===== src/rtl/data_mem_arbiter.sv =====
// data_mem_arbiter
//   Shares the byte-addressed data RAM between the CPU load/store path (port 0)
//   and the debug/DMA path (port 1). One request is latched at a time and
//   sequenced IDLE -> ACCESS -> RESP. Out-of-range accesses never touch memory.
//
// Ports
//   CLK, RST                 clock, synchronous active-high reset
//   mN_req/we/word/addr/wdata request from port N (held until mN_gnt)
//   mN_gnt                   one-cycle accept pulse (ACCESS cycle)
//   mN_rvalid/rdata/err      one-cycle completion (RESP cycle)
//   ram_addr/we/wdata        RAM address, write strobe, write data
//   ram_store_type           1 = word store, 0 = byte store
//   ram_load_type            1 = byte load, 0 = word load
//   ram_rdata                RAM combinational read data
module data_mem_arbiter #(
    parameter int unsigned MEM_BYTES  = 80,
    parameter int unsigned ADDR_W     = 7,
    parameter int unsigned STARVE_MAX = 4
) (
    input  logic              CLK,
    input  logic              RST,
    input  logic              m0_req,
    input  logic              m0_we,
    input  logic              m0_word,
    input  logic [ADDR_W-1:0] m0_addr,
    input  logic [31:0]       m0_wdata,
    output logic              m0_gnt,
    output logic              m0_rvalid,
    output logic [31:0]       m0_rdata,
    output logic              m0_err,
    input  logic              m1_req,
    input  logic              m1_we,
    input  logic              m1_word,
    input  logic [ADDR_W-1:0] m1_addr,
    input  logic [31:0]       m1_wdata,
    output logic              m1_gnt,
    output logic              m1_rvalid,
    output logic [31:0]       m1_rdata,
    output logic              m1_err,
    output logic [ADDR_W-1:0] ram_addr,
    output logic              ram_we,
    output logic              ram_store_type,
    output logic              ram_load_type,
    output logic [31:0]       ram_wdata,
    input  logic [31:0]       ram_rdata
);

    localparam int unsigned     CntW     = $clog2(STARVE_MAX + 1);
    localparam logic [CntW-1:0] StarveHi = CntW'(STARVE_MAX);
    // Range check is done one bit wider than the address so addr + 3 never wraps.
    localparam logic [ADDR_W:0] LastByte = (ADDR_W + 1)'(MEM_BYTES - 1);
    localparam logic [ADDR_W:0] WordTail = (ADDR_W + 1)'(3);

    typedef enum logic [1:0] {StIdle, StAccess, StResp} state_e;

    state_e            state_q, state_d;
    logic              port_q, port_d;
    logic              we_q, we_d;
    logic              word_q, word_d;
    logic              err_q, err_d;
    logic [ADDR_W-1:0] addr_q, addr_d;
    logic [31:0]       wdata_q, wdata_d;
    logic [31:0]       rdata_q, rdata_d;
    logic [CntW-1:0]   starve_q, starve_d;

    // Arbitration winner and its request fields
    logic              pick1;
    logic              sel_we, sel_word, sel_err;
    logic [ADDR_W-1:0] sel_addr;
    logic [31:0]       sel_wdata;
    logic [ADDR_W:0]   sel_end;

    always_comb begin
        pick1     = m1_req & (~m0_req | (starve_q == StarveHi));
        sel_we    = pick1 ? m1_we    : m0_we;
        sel_word  = pick1 ? m1_word  : m0_word;
        sel_addr  = pick1 ? m1_addr  : m0_addr;
        sel_wdata = pick1 ? m1_wdata : m0_wdata;
        // Last byte touched by the access; must still lie inside the RAM.
        sel_end   = {1'b0, sel_addr} + (sel_word ? WordTail : '0);
        sel_err   = sel_end > LastByte;
    end

    always_comb begin
        state_d  = state_q;
        port_d   = port_q;
        we_d     = we_q;
        word_d   = word_q;
        err_d    = err_q;
        addr_d   = addr_q;
        wdata_d  = wdata_q;
        rdata_d  = rdata_q;
        starve_d = starve_q;
        unique case (state_q)
            StIdle: begin
                if (!m1_req) begin
                    starve_d = '0;
                end
                if (m0_req || m1_req) begin
                    port_d  = pick1;
                    we_d    = sel_we;
                    word_d  = sel_word;
                    addr_d  = sel_addr;
                    wdata_d = sel_wdata;
                    err_d   = sel_err;
                    state_d = StAccess;
                    if (pick1) begin
                        starve_d = '0;
                    end else if (m1_req && (starve_q != StarveHi)) begin
                        // Port 1 lost a contested arbitration
                        starve_d = starve_q + 1'b1;
                    end
                end
            end
            StAccess: begin
                rdata_d = (!we_q && !err_q) ? ram_rdata : '0;
                state_d = StResp;
            end
            StResp: begin
                state_d = StIdle;
            end
            default: begin
                state_d = StIdle;
            end
        endcase
    end

    always_ff @(posedge CLK) begin
        if (RST) begin
            state_q  <= StIdle;
            port_q   <= 1'b0;
            we_q     <= 1'b0;
            word_q   <= 1'b0;
            err_q    <= 1'b0;
            addr_q   <= '0;
            wdata_q  <= '0;
            rdata_q  <= '0;
            starve_q <= '0;
        end else begin
            state_q  <= state_d;
            port_q   <= port_d;
            we_q     <= we_d;
            word_q   <= word_d;
            err_q    <= err_d;
            addr_q   <= addr_d;
            wdata_q  <= wdata_d;
            rdata_q  <= rdata_d;
            starve_q <= starve_d;
        end
    end

    // Outputs decode from registered state only, except ram_we which is also
    // gated by RST so a reset landing in ACCESS cannot write the RAM.
    logic in_access, in_resp;

    always_comb begin
        in_access      = (state_q == StAccess);
        in_resp        = (state_q == StResp);
        m0_gnt         = in_access & ~port_q;
        m1_gnt         = in_access & port_q;
        m0_rvalid      = in_resp & ~port_q;
        m1_rvalid      = in_resp & port_q;
        m0_rdata       = (in_resp & ~port_q) ? rdata_q : '0;
        m1_rdata       = (in_resp & port_q) ? rdata_q : '0;
        m0_err         = in_resp & ~port_q & err_q;
        m1_err         = in_resp & port_q & err_q;
        ram_addr       = in_access ? addr_q : '0;
        ram_we         = in_access & we_q & ~err_q & ~RST;
        ram_store_type = in_access & word_q;
        ram_load_type  = in_access & ~word_q;
        ram_wdata      = in_access ? wdata_q : '0;
    end

endmodule

===== config.mk =====
export PLATFORM = asap7
export DESIGN_NAME = data_mem_arbiter
export DESIGN_NICKNAME = d
export VERILOG_FILES = /design/src/rtl/data_mem_arbiter.sv
export SDC_FILE = /design/constraint.sdc
export NUM_CORES = 1
export LEC_CHECK = 0
export BUFFER_PORTS_ARGS = -buffer_cell BUFx2_ASAP7_75t_R
export CAP_MARGIN = 20
export CORE_ASPECT_RATIO = 0.7
export CORE_MARGIN = 1.2
export CORE_UTILIZATION = 25
export CORNER = BC
export CTS_BUF_LIST = BUFx4_ASAP7_75t_R
export DETAILED_ROUTE_END_ITERATION = 6
export PLACE_DENSITY_LB_ADDON = 0.12
export SLEW_MARGIN = 20
export SYNTH_ARGS = -nofsm -noshare
export SYNTH_HDL_FRONTEND = slang
export SYNTH_SLANG_ARGS = --single-unit

===== constraint.sdc =====
# times in ps, capacitances in fF
create_clock -name CLK -period 170 [get_ports CLK]
set_input_delay 25.5 -clock CLK [delete_from_list [all_inputs] [get_ports CLK]]
set_output_delay 25.5 -clock CLK [all_outputs]
set_load 10 [all_outputs]

Word-level counts from Yosys, hierarchy flattened
Cells that the tools add are included.

Divide/modulo/power cells: 0. $add $sub $neg: 2. $mul: 0. Multiplexer cells: 16. Bitwise operators: 18. Order comparisons: 1. Equal/unequal tests: 5. Reduce and logical (&&, ||, !) cells: 7. Shifts and indexed selects: 0.

Operators with widths (count): $mux 32 (5); $mux 7 (2); $and 1x1->1 (12); $mux 3 (4); $add 7x2->8 (1); $gt 8x7->1 const B (1); $not 1->1 (5); $mux 2 (2); $pmux 2 s2 (1); $add 3x1->3 const B (1); $eq 3x3->1 const B (1); $ne 3x3->1 const B (1); $eq 2x1->1 const B (1); $eq 2x2->1 const B (1); $logic_and 1x1->1 (2); $logic_not 1->1 (2); $logic_not 2->1 (1); $mux 1 (2); $ne 2x2->1 const B (1); $reduce_and 2->1 (1); $logic_or 1x1->1 (1); $or 1x1->1 (1).

Latch bits: 0. Memories kept: 0. Memory bits (read-only): 0. Output and inout port bits: 112. Register bits after elaboration: 80. Input port bits: 118. RAM bits: 0.

Depth between registers and ports, before layout
Gate-level depths: netlist of run 1.

Depth after elaboration: 7. Mapped depth: 7. Depth with buffers taken out: 5.

Worst setup path after synthesis of run 1
No wires, ideal clock.

Path kind: reg2out. Start point: reg state_q[0]. End point: out ram_wdata[21]. Stages on the path, launching flop included: 6. Required time: 144.5 ps. Buffers on the path: 2. Arrival: 180.0 ps. Setup slack: -35.5 ps. Cells stage by stage: DFFHQNx1 -> INVx2 -> NAND2x1 -> BUFx2 -> BUFx3 -> NOR2x1.

Cells in the longest elaborated chain, start to end: 2.

Ends and longest elaborated chain: from (decl) (RTL line 56) `state_e state_q, state_d;`; from (signal assigned) (RTL line 130) `state_q <= StIdle;`; from (signal assigned) (RTL line 140) `state_q <= state_d;`; $eq 2x1->1 (RTL line 157) `in_access = (state_q == StAccess);`; $mux 32 (RTL line 171) `ram_wdata = in_access ? wdata_q : '0;`; to (decl) (RTL line 44) `output logic [31:0] ram_wdata,`.

Every way passes these cells.

Worst setup path after layout of run 1
Start point: reg port_q. End point: out m1_rdata[15].

Cells in the longest elaborated chain, start to end: 2.

Ends and longest elaborated chain: from (decl) (RTL line 57) `logic port_q, port_d;`; from (signal assigned) (RTL line 141) `port_q <= port_d;`; $and 1x1->1 (RTL line 164) `m1_rdata = (in_resp & port_q) ? rdata_q : '0;`; $mux 32 (RTL line 164); to (decl) (RTL line 38) `output logic [31:0] m1_rdata,`.

Every way passes these cells.

==> results of run 1 <==
power groups by stage:
stage	sequential [uW]	combinational (uW)	clock, uW
after floorplan	902	445	0
after global placement	907	587	0
after detailed placement	907	590	0
after CTS	891	744	444
after global routing	898	834	460
final	894	803	429
timing repair:
item                                   4_1_cts  5_1_grt
cloned                                      14        6
setup buffers                               11       10
gates resized for setup                    409       89
pin swaps                                   22       27
hold buffers                                33        0
setup endpoints to repair                  185      186
endpoints found under the hold margin       33        0
worst min-delay path: cells and delay by family:
kind	cells	cell delay, ps
compound gates	2	34
buf+inv	1	10
cells by family (layout without fill, tap and decap cells):
group           count (synthesis)  count (layout)  synth area share (%)
compound gates                126             127                  21.7
buf+inv                        91             402                  8.69
xor+xnor                        2               2                 0.494
flops                          80              80                  35.9
simple gates                  244             245                  33.2
how the worst min path moves through the flow:
stage	to	slack (ps)
2_1_floorplan	starve_q[1]$_SDFFE_PP0P_	34
3_3_place_gp	rdata_q[29]$_SDFFE_PP0P_	52
3_5_place_dp	rdata_q[27]$_SDFFE_PP0P_	52
4_1_cts	wdata_q[25]$_SDFFE_PP0P_	5
5_1_grt	wdata_q[30]$_SDFFE_PP0P_	4
6_report	wdata_q[30]$_SDFFE_PP0P_	8
routing by layer:
layer,vias to the layer above,part of all wire (%)
M1,2427,-
M3,346,46
M4,179,7.2
M7,-,0
M2,3271,39
M6,0,0
M5,0,7.6
cell usage after synthesis (all sizes together):
library cell,count
NOR2,107
DFFHQN,80
BUF,49
AND3,48
NAND2,45
OA211,44
INV,42
AO21,41
AND2,37
AO22,32
AND4,3
OAI21,3
OR3,3
AO221,2
OA21,2
XOR2,2
AOI211,1
OAI22,1
OR4,1
cell type report:
type	count	area, um^2
Multi-Input combinational cell	374	44.1
Timing Repair Buffer	344	40.7
Tap cell	98	2.86
Sequential cell	80	23.3
Clock inverter	4	0.248
Fill cell	1252	139
Inverter	42	2.00
Clock buffer	12	1.22
per-stage QoR:
step | setup TNS [ps] | std cells
after floorplan | -272 | 543
after global placement | -1251 | 869
after detailed placement | -1499 | 869
after CTS | -5980 | 941
after global routing | -7625 | 954
final | -6156 | 954
state kept, by name, summed over array words and instances (netlist names):
signal	cells
we_q	1
starve_q	3
err_q	1
wdata_q	32
addr_q	7
rdata_q	32
word_q	1
port_q	1
state_q	2
==> results.cfg, run 1 <==
[sta]
finalClockSkew_ps = 3.02
worst_slack_ps = -63.4
min_period_ps = 233
rsz0062_at_grt = true
slew_headroom_pct = 76.7
fin_crit_sh_pct = 137
hold_violations = 0
max_freq_mhz = 4280
max_slew.worst_pin.slew_ps = 74.7
slew_violations = 0
setup_viol = 183
hold_ws_ps = 7.83

[routing]
postRouteAntennaNets = 0
routed_via_density = 6.52
dr_total_vias = 6223
post-route-drc-count = 0
wl_m2_um = 892
wl_mm = 2.26
wl_m3_mm = 1.03
wl_m4_um = 163
drtIter0Drc = 44
firstDrtPassIters = 4
wl_per_cell_um = 2.37

[synthesis]
synth_nets = 661
synth_area_per_cell_um2 = 0.120
post_synth_instance_area_um2 = 64.9
yosysSeqAreaShare_pct = 35.9
postSynthCellCount = 543
synth_area_leaders = DFFHQNx1, NOR2x1, OA211x2
synth_area_leader_cell = DFFHQNx1
synth_warnings = 1
synth_top_area_share_pct = 35.9
ys_seq_elements = 80
synth.distinct_cells = 24

[power_and_ir_drop]
ir_worst_vdd_uv = 5260
switching_power_uw = 720
leakage_uw = 0.0888
seqPwrFrac_pct = 42.0
intPower_uw = 1410
power.total_uw = 2130
swShare_pct = 33.9
power.density_nw_per_um2 = 18600
p_comb_share_pct = 37.8
clkPwrFrac_pct = 20.2

[setup_path]
crit_type = flop to output port
cp.depth = 6
timing.reg2reg.setup_slack_ps = -11
slowest_stage = DFFHQNx1
worstSetupStartpointType = flop
cp_top_family = buffers and inverters
cp_slowest_stage_delay_ps = 40
cp.required_ps = 145
crit_end = m1_rdata[15]
crit_buf_inv = 4
worstPathCellList = BUFx3 > OR3x2 > BUFx6f > BUFx16f > NOR2x2 > BUFx6f
crit_top_cell = BUFx6f
r2r_cells = 6
cp-end-kind = output port
r2r_start = state_q[1]$_SDFFE_PP0P_
reg2reg_to = rdata_q[3]$_SDFFE_PP0P_
crit_fanout = 5
crit_arrival_ps = 208
worstSetupStartpoint = port_q$_SDFFE_PP0P_

[finish]
final_common_cell = BUFx2
drive_above_1_share_pct = 71.5
antenna_cells = 0
final_cell_mix = BUFx2, BUFx6f, NOR2x2, DFFHQNx1, AND3x1
fin_area_um2 = 114
syn2layout_area_growth_pct = 76.3
final_util_pct = 45.1
nets = 969

[placed_design]
io_buffers = 229
hpwl_mm = 1.60
place_ws_ps = -13.4
gp_congestion = 0.554
dpl_cell_area_um2 = 91.9

[global_routing]
grt.total_usage_pct = 7.88
m3_usage_pct = 15.5
grt_pass1_wl_mm = 3.37
grt.busiest_layer = M2
first_global_vias = 6322
m4_usage_pct = 2.77
grt_max_degree = 48
gr-total-overflow = 0
m2_usage_pct = 16.7

[clocking]
htree_levels = 3
clock_latency_ps = 49
cts_buffer_depth = 2
cts_sinks = 80
cts-root-buf = BUFx4
clkTransAtPathRegs_ps = 19
cts_tree = built
numCtsBuffers = 9

[min_path]
hp-class = input port to flop
min-delay-start = m0_wdata[30]
hold_path_depth = 3

[die]
die_area_um2 = 344
pin_count = 230
die_h_um = 15.9
core_area_um2 = 254
num_rows = 49
die_x_um = 21.7
start_util_pct = 25.6

[run_status]
violations = setup timing
status = finished with violations

[run]
drv_cap = 0
(Power assumes the default switching activity.)
==> inputs of run 2 (changes only) <==
--- a/config.mk
+++ b/config.mk
@@ -14,7 +14,7 @@
 export CTS_BUF_LIST = BUFx4_ASAP7_75t_R
 export DETAILED_ROUTE_END_ITERATION = 6
 export PLACE_DENSITY_LB_ADDON = 0.12
-export SLEW_MARGIN = 20
+export SLEW_MARGIN = 0
 export SYNTH_ARGS = -nofsm -noshare
 export SYNTH_HDL_FRONTEND = slang
 export SYNTH_SLANG_ARGS = --single-unit
==> constraint.sdc (replaced) <==
# times in ps, capacitances in fF
create_clock -name CLK -period 285 [get_ports CLK]
set_input_delay 42.75 -clock CLK [delete_from_list [all_inputs] [get_ports CLK]]
set_output_delay 42.75 -clock CLK [all_outputs]
set_load 10 [all_outputs]
==> run 2 against run 1 <==
Critical path type unchanged. Via count down 9.7%. Die area stayed put. The flow now finishes without violations. Combinational power is 63% lower. Non-clock buffer count fell by 102. Wire length decreased by 15%.
==> results.cfg, run 2 (synthesis results as in run 1) <==
[sta]
slew_headroom_pct = 56.5
setup_viol = 0
fin_crit_sh_pct = 96.8
max_freq_mhz = 3630
slew_violations = 0
min_period_ps = 276
worst_slack_ps = 9.14
finalClockSkew_ps = 2.56
max_slew.worst_pin.slew_ps = 139
fin_tns_setup_ps = 0
hold_violations = 0
rsz0062_at_grt = false
hold_ws_ps = 16.2

[clocking]
clkTransAtPathRegs_ps = 20
htree_levels = 3
cts-root-buf = BUFx4
postCtsHoldBufs = 0
cts_buffer_depth = 2
clock_latency_ps = 47
numCtsBuffers = 9
cts_sinks = 80
postCtsSetupBuffers = 0
cts_tree = built

[routing]
wl_mm = 1.92
drtIter0Drc = 85
dr_total_vias = 5619
post-route-drc-count = 0
wl_per_cell_um = 2.27
firstDrtPassIters = 3
routed_via_density = 6.62
postRouteAntennaNets = 0

[setup_path]
crit_fanout = 25
worstSetupStartpointType = flop
cp-end-kind = output port
crit_arrival_ps = 233
r2r_cells = 6
crit_type = flop to output port
cp.required_ps = 242

[die]
core_area_um2 = 254
die_x_um = 21.7
num_rows = 49
die_h_um = 15.9
pin_count = 230
die_area_um2 = 344
start_util_pct = 25.6

[finish]
ff_latch_area_um2 = 23.3
antenna_cells = 0
drive_above_1_share_pct = 46.3
multiInputGateArea_um2 = 36.0
nets = 865
final_cell_mix = BUFx2, NOR2x1, DFFHQNx1, AND3x1, OA211x2
instances_no_fill = 849
final_common_cell = BUFx2
reg_top3 = rdata_q x32, wdata_q x32, addr_q x7
syn2layout_area_growth_pct = 28.7
fin_area_um2 = 83.5
nFillCells = 1262

[global_routing]
gr-total-overflow = 0
first_global_vias = 5467
grt_pass1_wl_mm = 2.86
grt.total_usage_pct = 6.59
grt_max_degree = 48

[run]
drv_cap = 0

[placed_design]
place_ws_ps = 69.8
place_inst = 834
hpwl_mm = 1.49
dpl_cell_area_um2 = 82.1
gp_congestion = 0.537
io_buffers = 229

[min_path]
hold_path_depth = 3
hp-class = input port to flop

[power_and_ir_drop]
power.density_nw_per_um2 = 12700
ir_worst_vdd_uv = 2530
leakage_uw = 0.0490

[run_status]
status = finished, final reports clean
## run 2: cell types whose count changed in the layout (fill, tap and decap cells not counted), sizes merged
cell,delta
NAND2,-1
OAI21,-1
BUF,-104
INV,+1
## run 2: path summary, 6_finish.rpt
kind	start	end	slack, ps
max reg2reg	starve_q[0]$_SDFFE_PP0P_	err_q$_SDFFE_PP0P_	77
min	ram_rdata[20]	rdata_q[20]$_SDFFE_PP0P_	16
max	state_q[0]$_SDFFE_PP0P_	ram_wdata[27]	9
min reg2reg	starve_q[1]$_SDFFE_PP0P_	starve_q[1]$_SDFFE_PP0P_	50
## run 2: cell type report
class,count,share of cell area [%]
Sequential cell,80,27.9
Tap cell,98,3.42
Multi-Input combinational cell,372,43.1
Timing Repair Buffer,242,21.6
Clock inverter,5,0.489
Clock buffer,10,1.22
Inverter,42,2.23
## run 2: report_power, final
group / internal, uW / switching [uW]
Combinational: 136 / 164
Clock: 94.4 / 157
Sequential: 476 / 38.3
Total: 706 / 359
## run 2: metrics by stage
stage               power [uW]  utilization, %
floorplan                  762               -
global placement           828            32.4
detailed placement         830            32.4
CTS                       1080            32.9
global route              1100            32.9
finish                    1060            32.9
## run 2: timing repair
item	CTS	global route
hold endpoints to repair	0	0
setup endpoints to repair	0	5
resized for setup	0	1
## run 2: worst max-delay path: stages, from the launching register on
cell	delay, ps
DFFHQNx1	50
INVx2	20
NAND2x2	15
BUFx3	34
NOR2x1	17
BUFx2	29
## run 2: layer usage
metal / up-vias / GRT usage (%) / wire length, um
M6: 0 / 0 / 0
M1: 2215 / - / -
M5: 2 / 3.61 / 195
M2: 2903 / 14.3 / 763
M3: 326 / 12.1 / 810
M7: - / 0 / 0
M4: 173 / 2.38 / 153
==> inputs of run 3 (changes only) <==
--- a/config.mk
+++ b/config.mk
@@ -9,7 +9,7 @@
 export CAP_MARGIN = 20
 export CORE_ASPECT_RATIO = 0.7
 export CORE_MARGIN = 1.2
-export CORE_UTILIZATION = 25
+export CORE_UTILIZATION = 50
 export CORNER = BC
 export CTS_BUF_LIST = BUFx4_ASAP7_75t_R
 export DETAILED_ROUTE_END_ITERATION = 6
==> constraint.sdc (replaced) <==
# times in ps, capacitances in fF
create_clock -name CLK -period 319 [get_ports CLK]
set_input_delay 47.85 -clock CLK [delete_from_list [all_inputs] [get_ports CLK]]
set_output_delay 47.85 -clock CLK [all_outputs]
set_load 10 [all_outputs]
==> run 3 against run 2 <==
Sequential cell count stayed put. Die area shrank 44%. Largest power group unchanged. Global-route usage up 3.6 points.
==> results.cfg, run 3 (synthesis results as in run 1) <==
[run_status]
status = finished, final reports clean

[clocking]
clock_latency_ps = 47
postCtsHoldBufs = 0
post_cts_resized = 0
postCtsSetupBuffers = 0
cts_sinks = 80
cts-root-buf = BUFx4
cts_tree = built
numCtsBuffers = 9
clkTransAtPathRegs_ps = 18
cts_buffer_depth = 2
htree_levels = 3

[routing]
wl_per_cell_um = 2.00
wl_mm = 1.64
postRouteAntennaNets = 0
wl_m3_um = 677
drtIter0Drc = 158
firstDrtPassIters = 5
post-route-drc-count = 0
routed_via_density = 6.73
wl_m4_um = 206
wl_m2_um = 595
dr_total_vias = 5488

[sta]
min_period_ps = 286
max_freq_mhz = 3490
max_slew.worst_pin.slew_ps = 144
finalClockSkew_ps = 2.96
rsz0062_at_grt = false
slew_headroom_pct = 54.9
hold_violations = 0
worst_slack_ps = 32.8
fin_tns_setup_ps = 0
setup_viol = 0
slew_violations = 0
fin_crit_sh_pct = 89.7

[finish]
reg_top3 = rdata_q x32, wdata_q x32, addr_q x7
ff_latch_area_um2 = 23.3
final_common_cell = BUFx2
drive_above_1_share_pct = 46.0
syn2layout_area_growth_pct = 26.5
antenna_cells = 0
multiInputGateArea_um2 = 36.0
final_util_pct = 66.0
nets = 862
final_cell_mix = BUFx2, NOR2x1, DFFHQNx1, AND3x1, OA211x2
nFillCells = 727

[setup_path]
crit_type = flop to output port
worstSetupStartpoint = state_q[1]$_SDFFE_PP0P_
worstPathCellList = OR3x1 > BUFx3 > NOR2x1 > BUFx2
cp-end-kind = output port
slowest_stage = DFFHQNx1
worstSetupStartpointType = flop
reg2reg_to = err_q$_SDFFE_PP0P_
crit_arrival_ps = 238
r2r_cells = 6
r2r_start = state_q[1]$_SDFFE_PP0P_
timing.reg2reg.setup_slack_ps = 104
cp.required_ps = 271
crit_fanout = 34
cp_slowest_stage_delay_ps = 67

[min_path]
min-delay-start = ram_rdata[3]
worstHoldEndpoint = rdata_q[3]$_SDFFE_PP0P_
hold_path_depth = 3
hp-class = input port to flop

[global_routing]
grt_max_degree = 48
first_global_vias = 5245
grt.total_usage_pct = 10.2
grt_pass1_wl_mm = 2.54
gr-total-overflow = 0

[power_and_ir_drop]
leakage_uw = 0.0481
ir_worst_vdd_uv = 3280
power.density_nw_per_um2 = 11400

[die]
num_rows = 34
die_h_um = 11.9
die_area_um2 = 191
core_area_um2 = 124
start_util_pct = 52.2
pin_count = 230
die_x_um = 16.0

[placed_design]
place_ws_ps = 85.8
io_buffers = 229
hpwl_mm = 1.24
gp_congestion = 0.578

[run]
drv_cap = 0
## run 3: layout make-up
class	instances	share of cell area, %
multi-input combinational	372	43.8
sequential	80	28.4
timing repair buffer	239	21.4
tap	68	2.42
inverter	42	2.27
clock buffer	10	1.24
clock inverter	5	0.391
## run 3: power by group
group | internal [uW] | switching, uW
clock | 81.1 | 130
sequential | 425 | 33.3
combinational | 120 | 144
## run 3: worst max-delay path, delay by kind of cell, from the launching register on
family / cells / cell delay, ps
buf+inv: 2 / 67
flops: 1 / 67
simple gates: 2 / 43
## run 3: layer usage
metal / global-route usage, % / part of all wire, %
M2: 22.2 / 36
M3: 18.2 / 41
M4: 4.96 / 13
M5: 5.07 / 9.6
M6: 0 / 0
M7: 0 / 0
## run 3: through the flow
stage / power (uW) / instance area [um^2] / std cells / hold WS [ps]
finish: 934 / 82.1 / 816 / 22.8
CTS: 937 / 82.1 / 816 / 21.5
detailed placement: 736 / 80.7 / 801 / 49.7
global route: 960 / 82.1 / 816 / 20.4
floorplan: 681 / 64.9 / 543 / 47.0
global placement: 733 / 80.7 / 801 / 47.9
## run 3: how the worst max path moves through the flow
stage | endpoint | slack (ps) | cells after the start
after global placement | m0_rdata[25] | 91 | 4
after CTS | m0_rdata[30] | 34 | 4
after global routing | m0_rdata[25] | 24 | 4
after floorplan | ram_wdata[21] | 91 | 5
after detailed placement | m0_rdata[30] | 86 | 4
final | m0_rdata[30] | 33 | 4
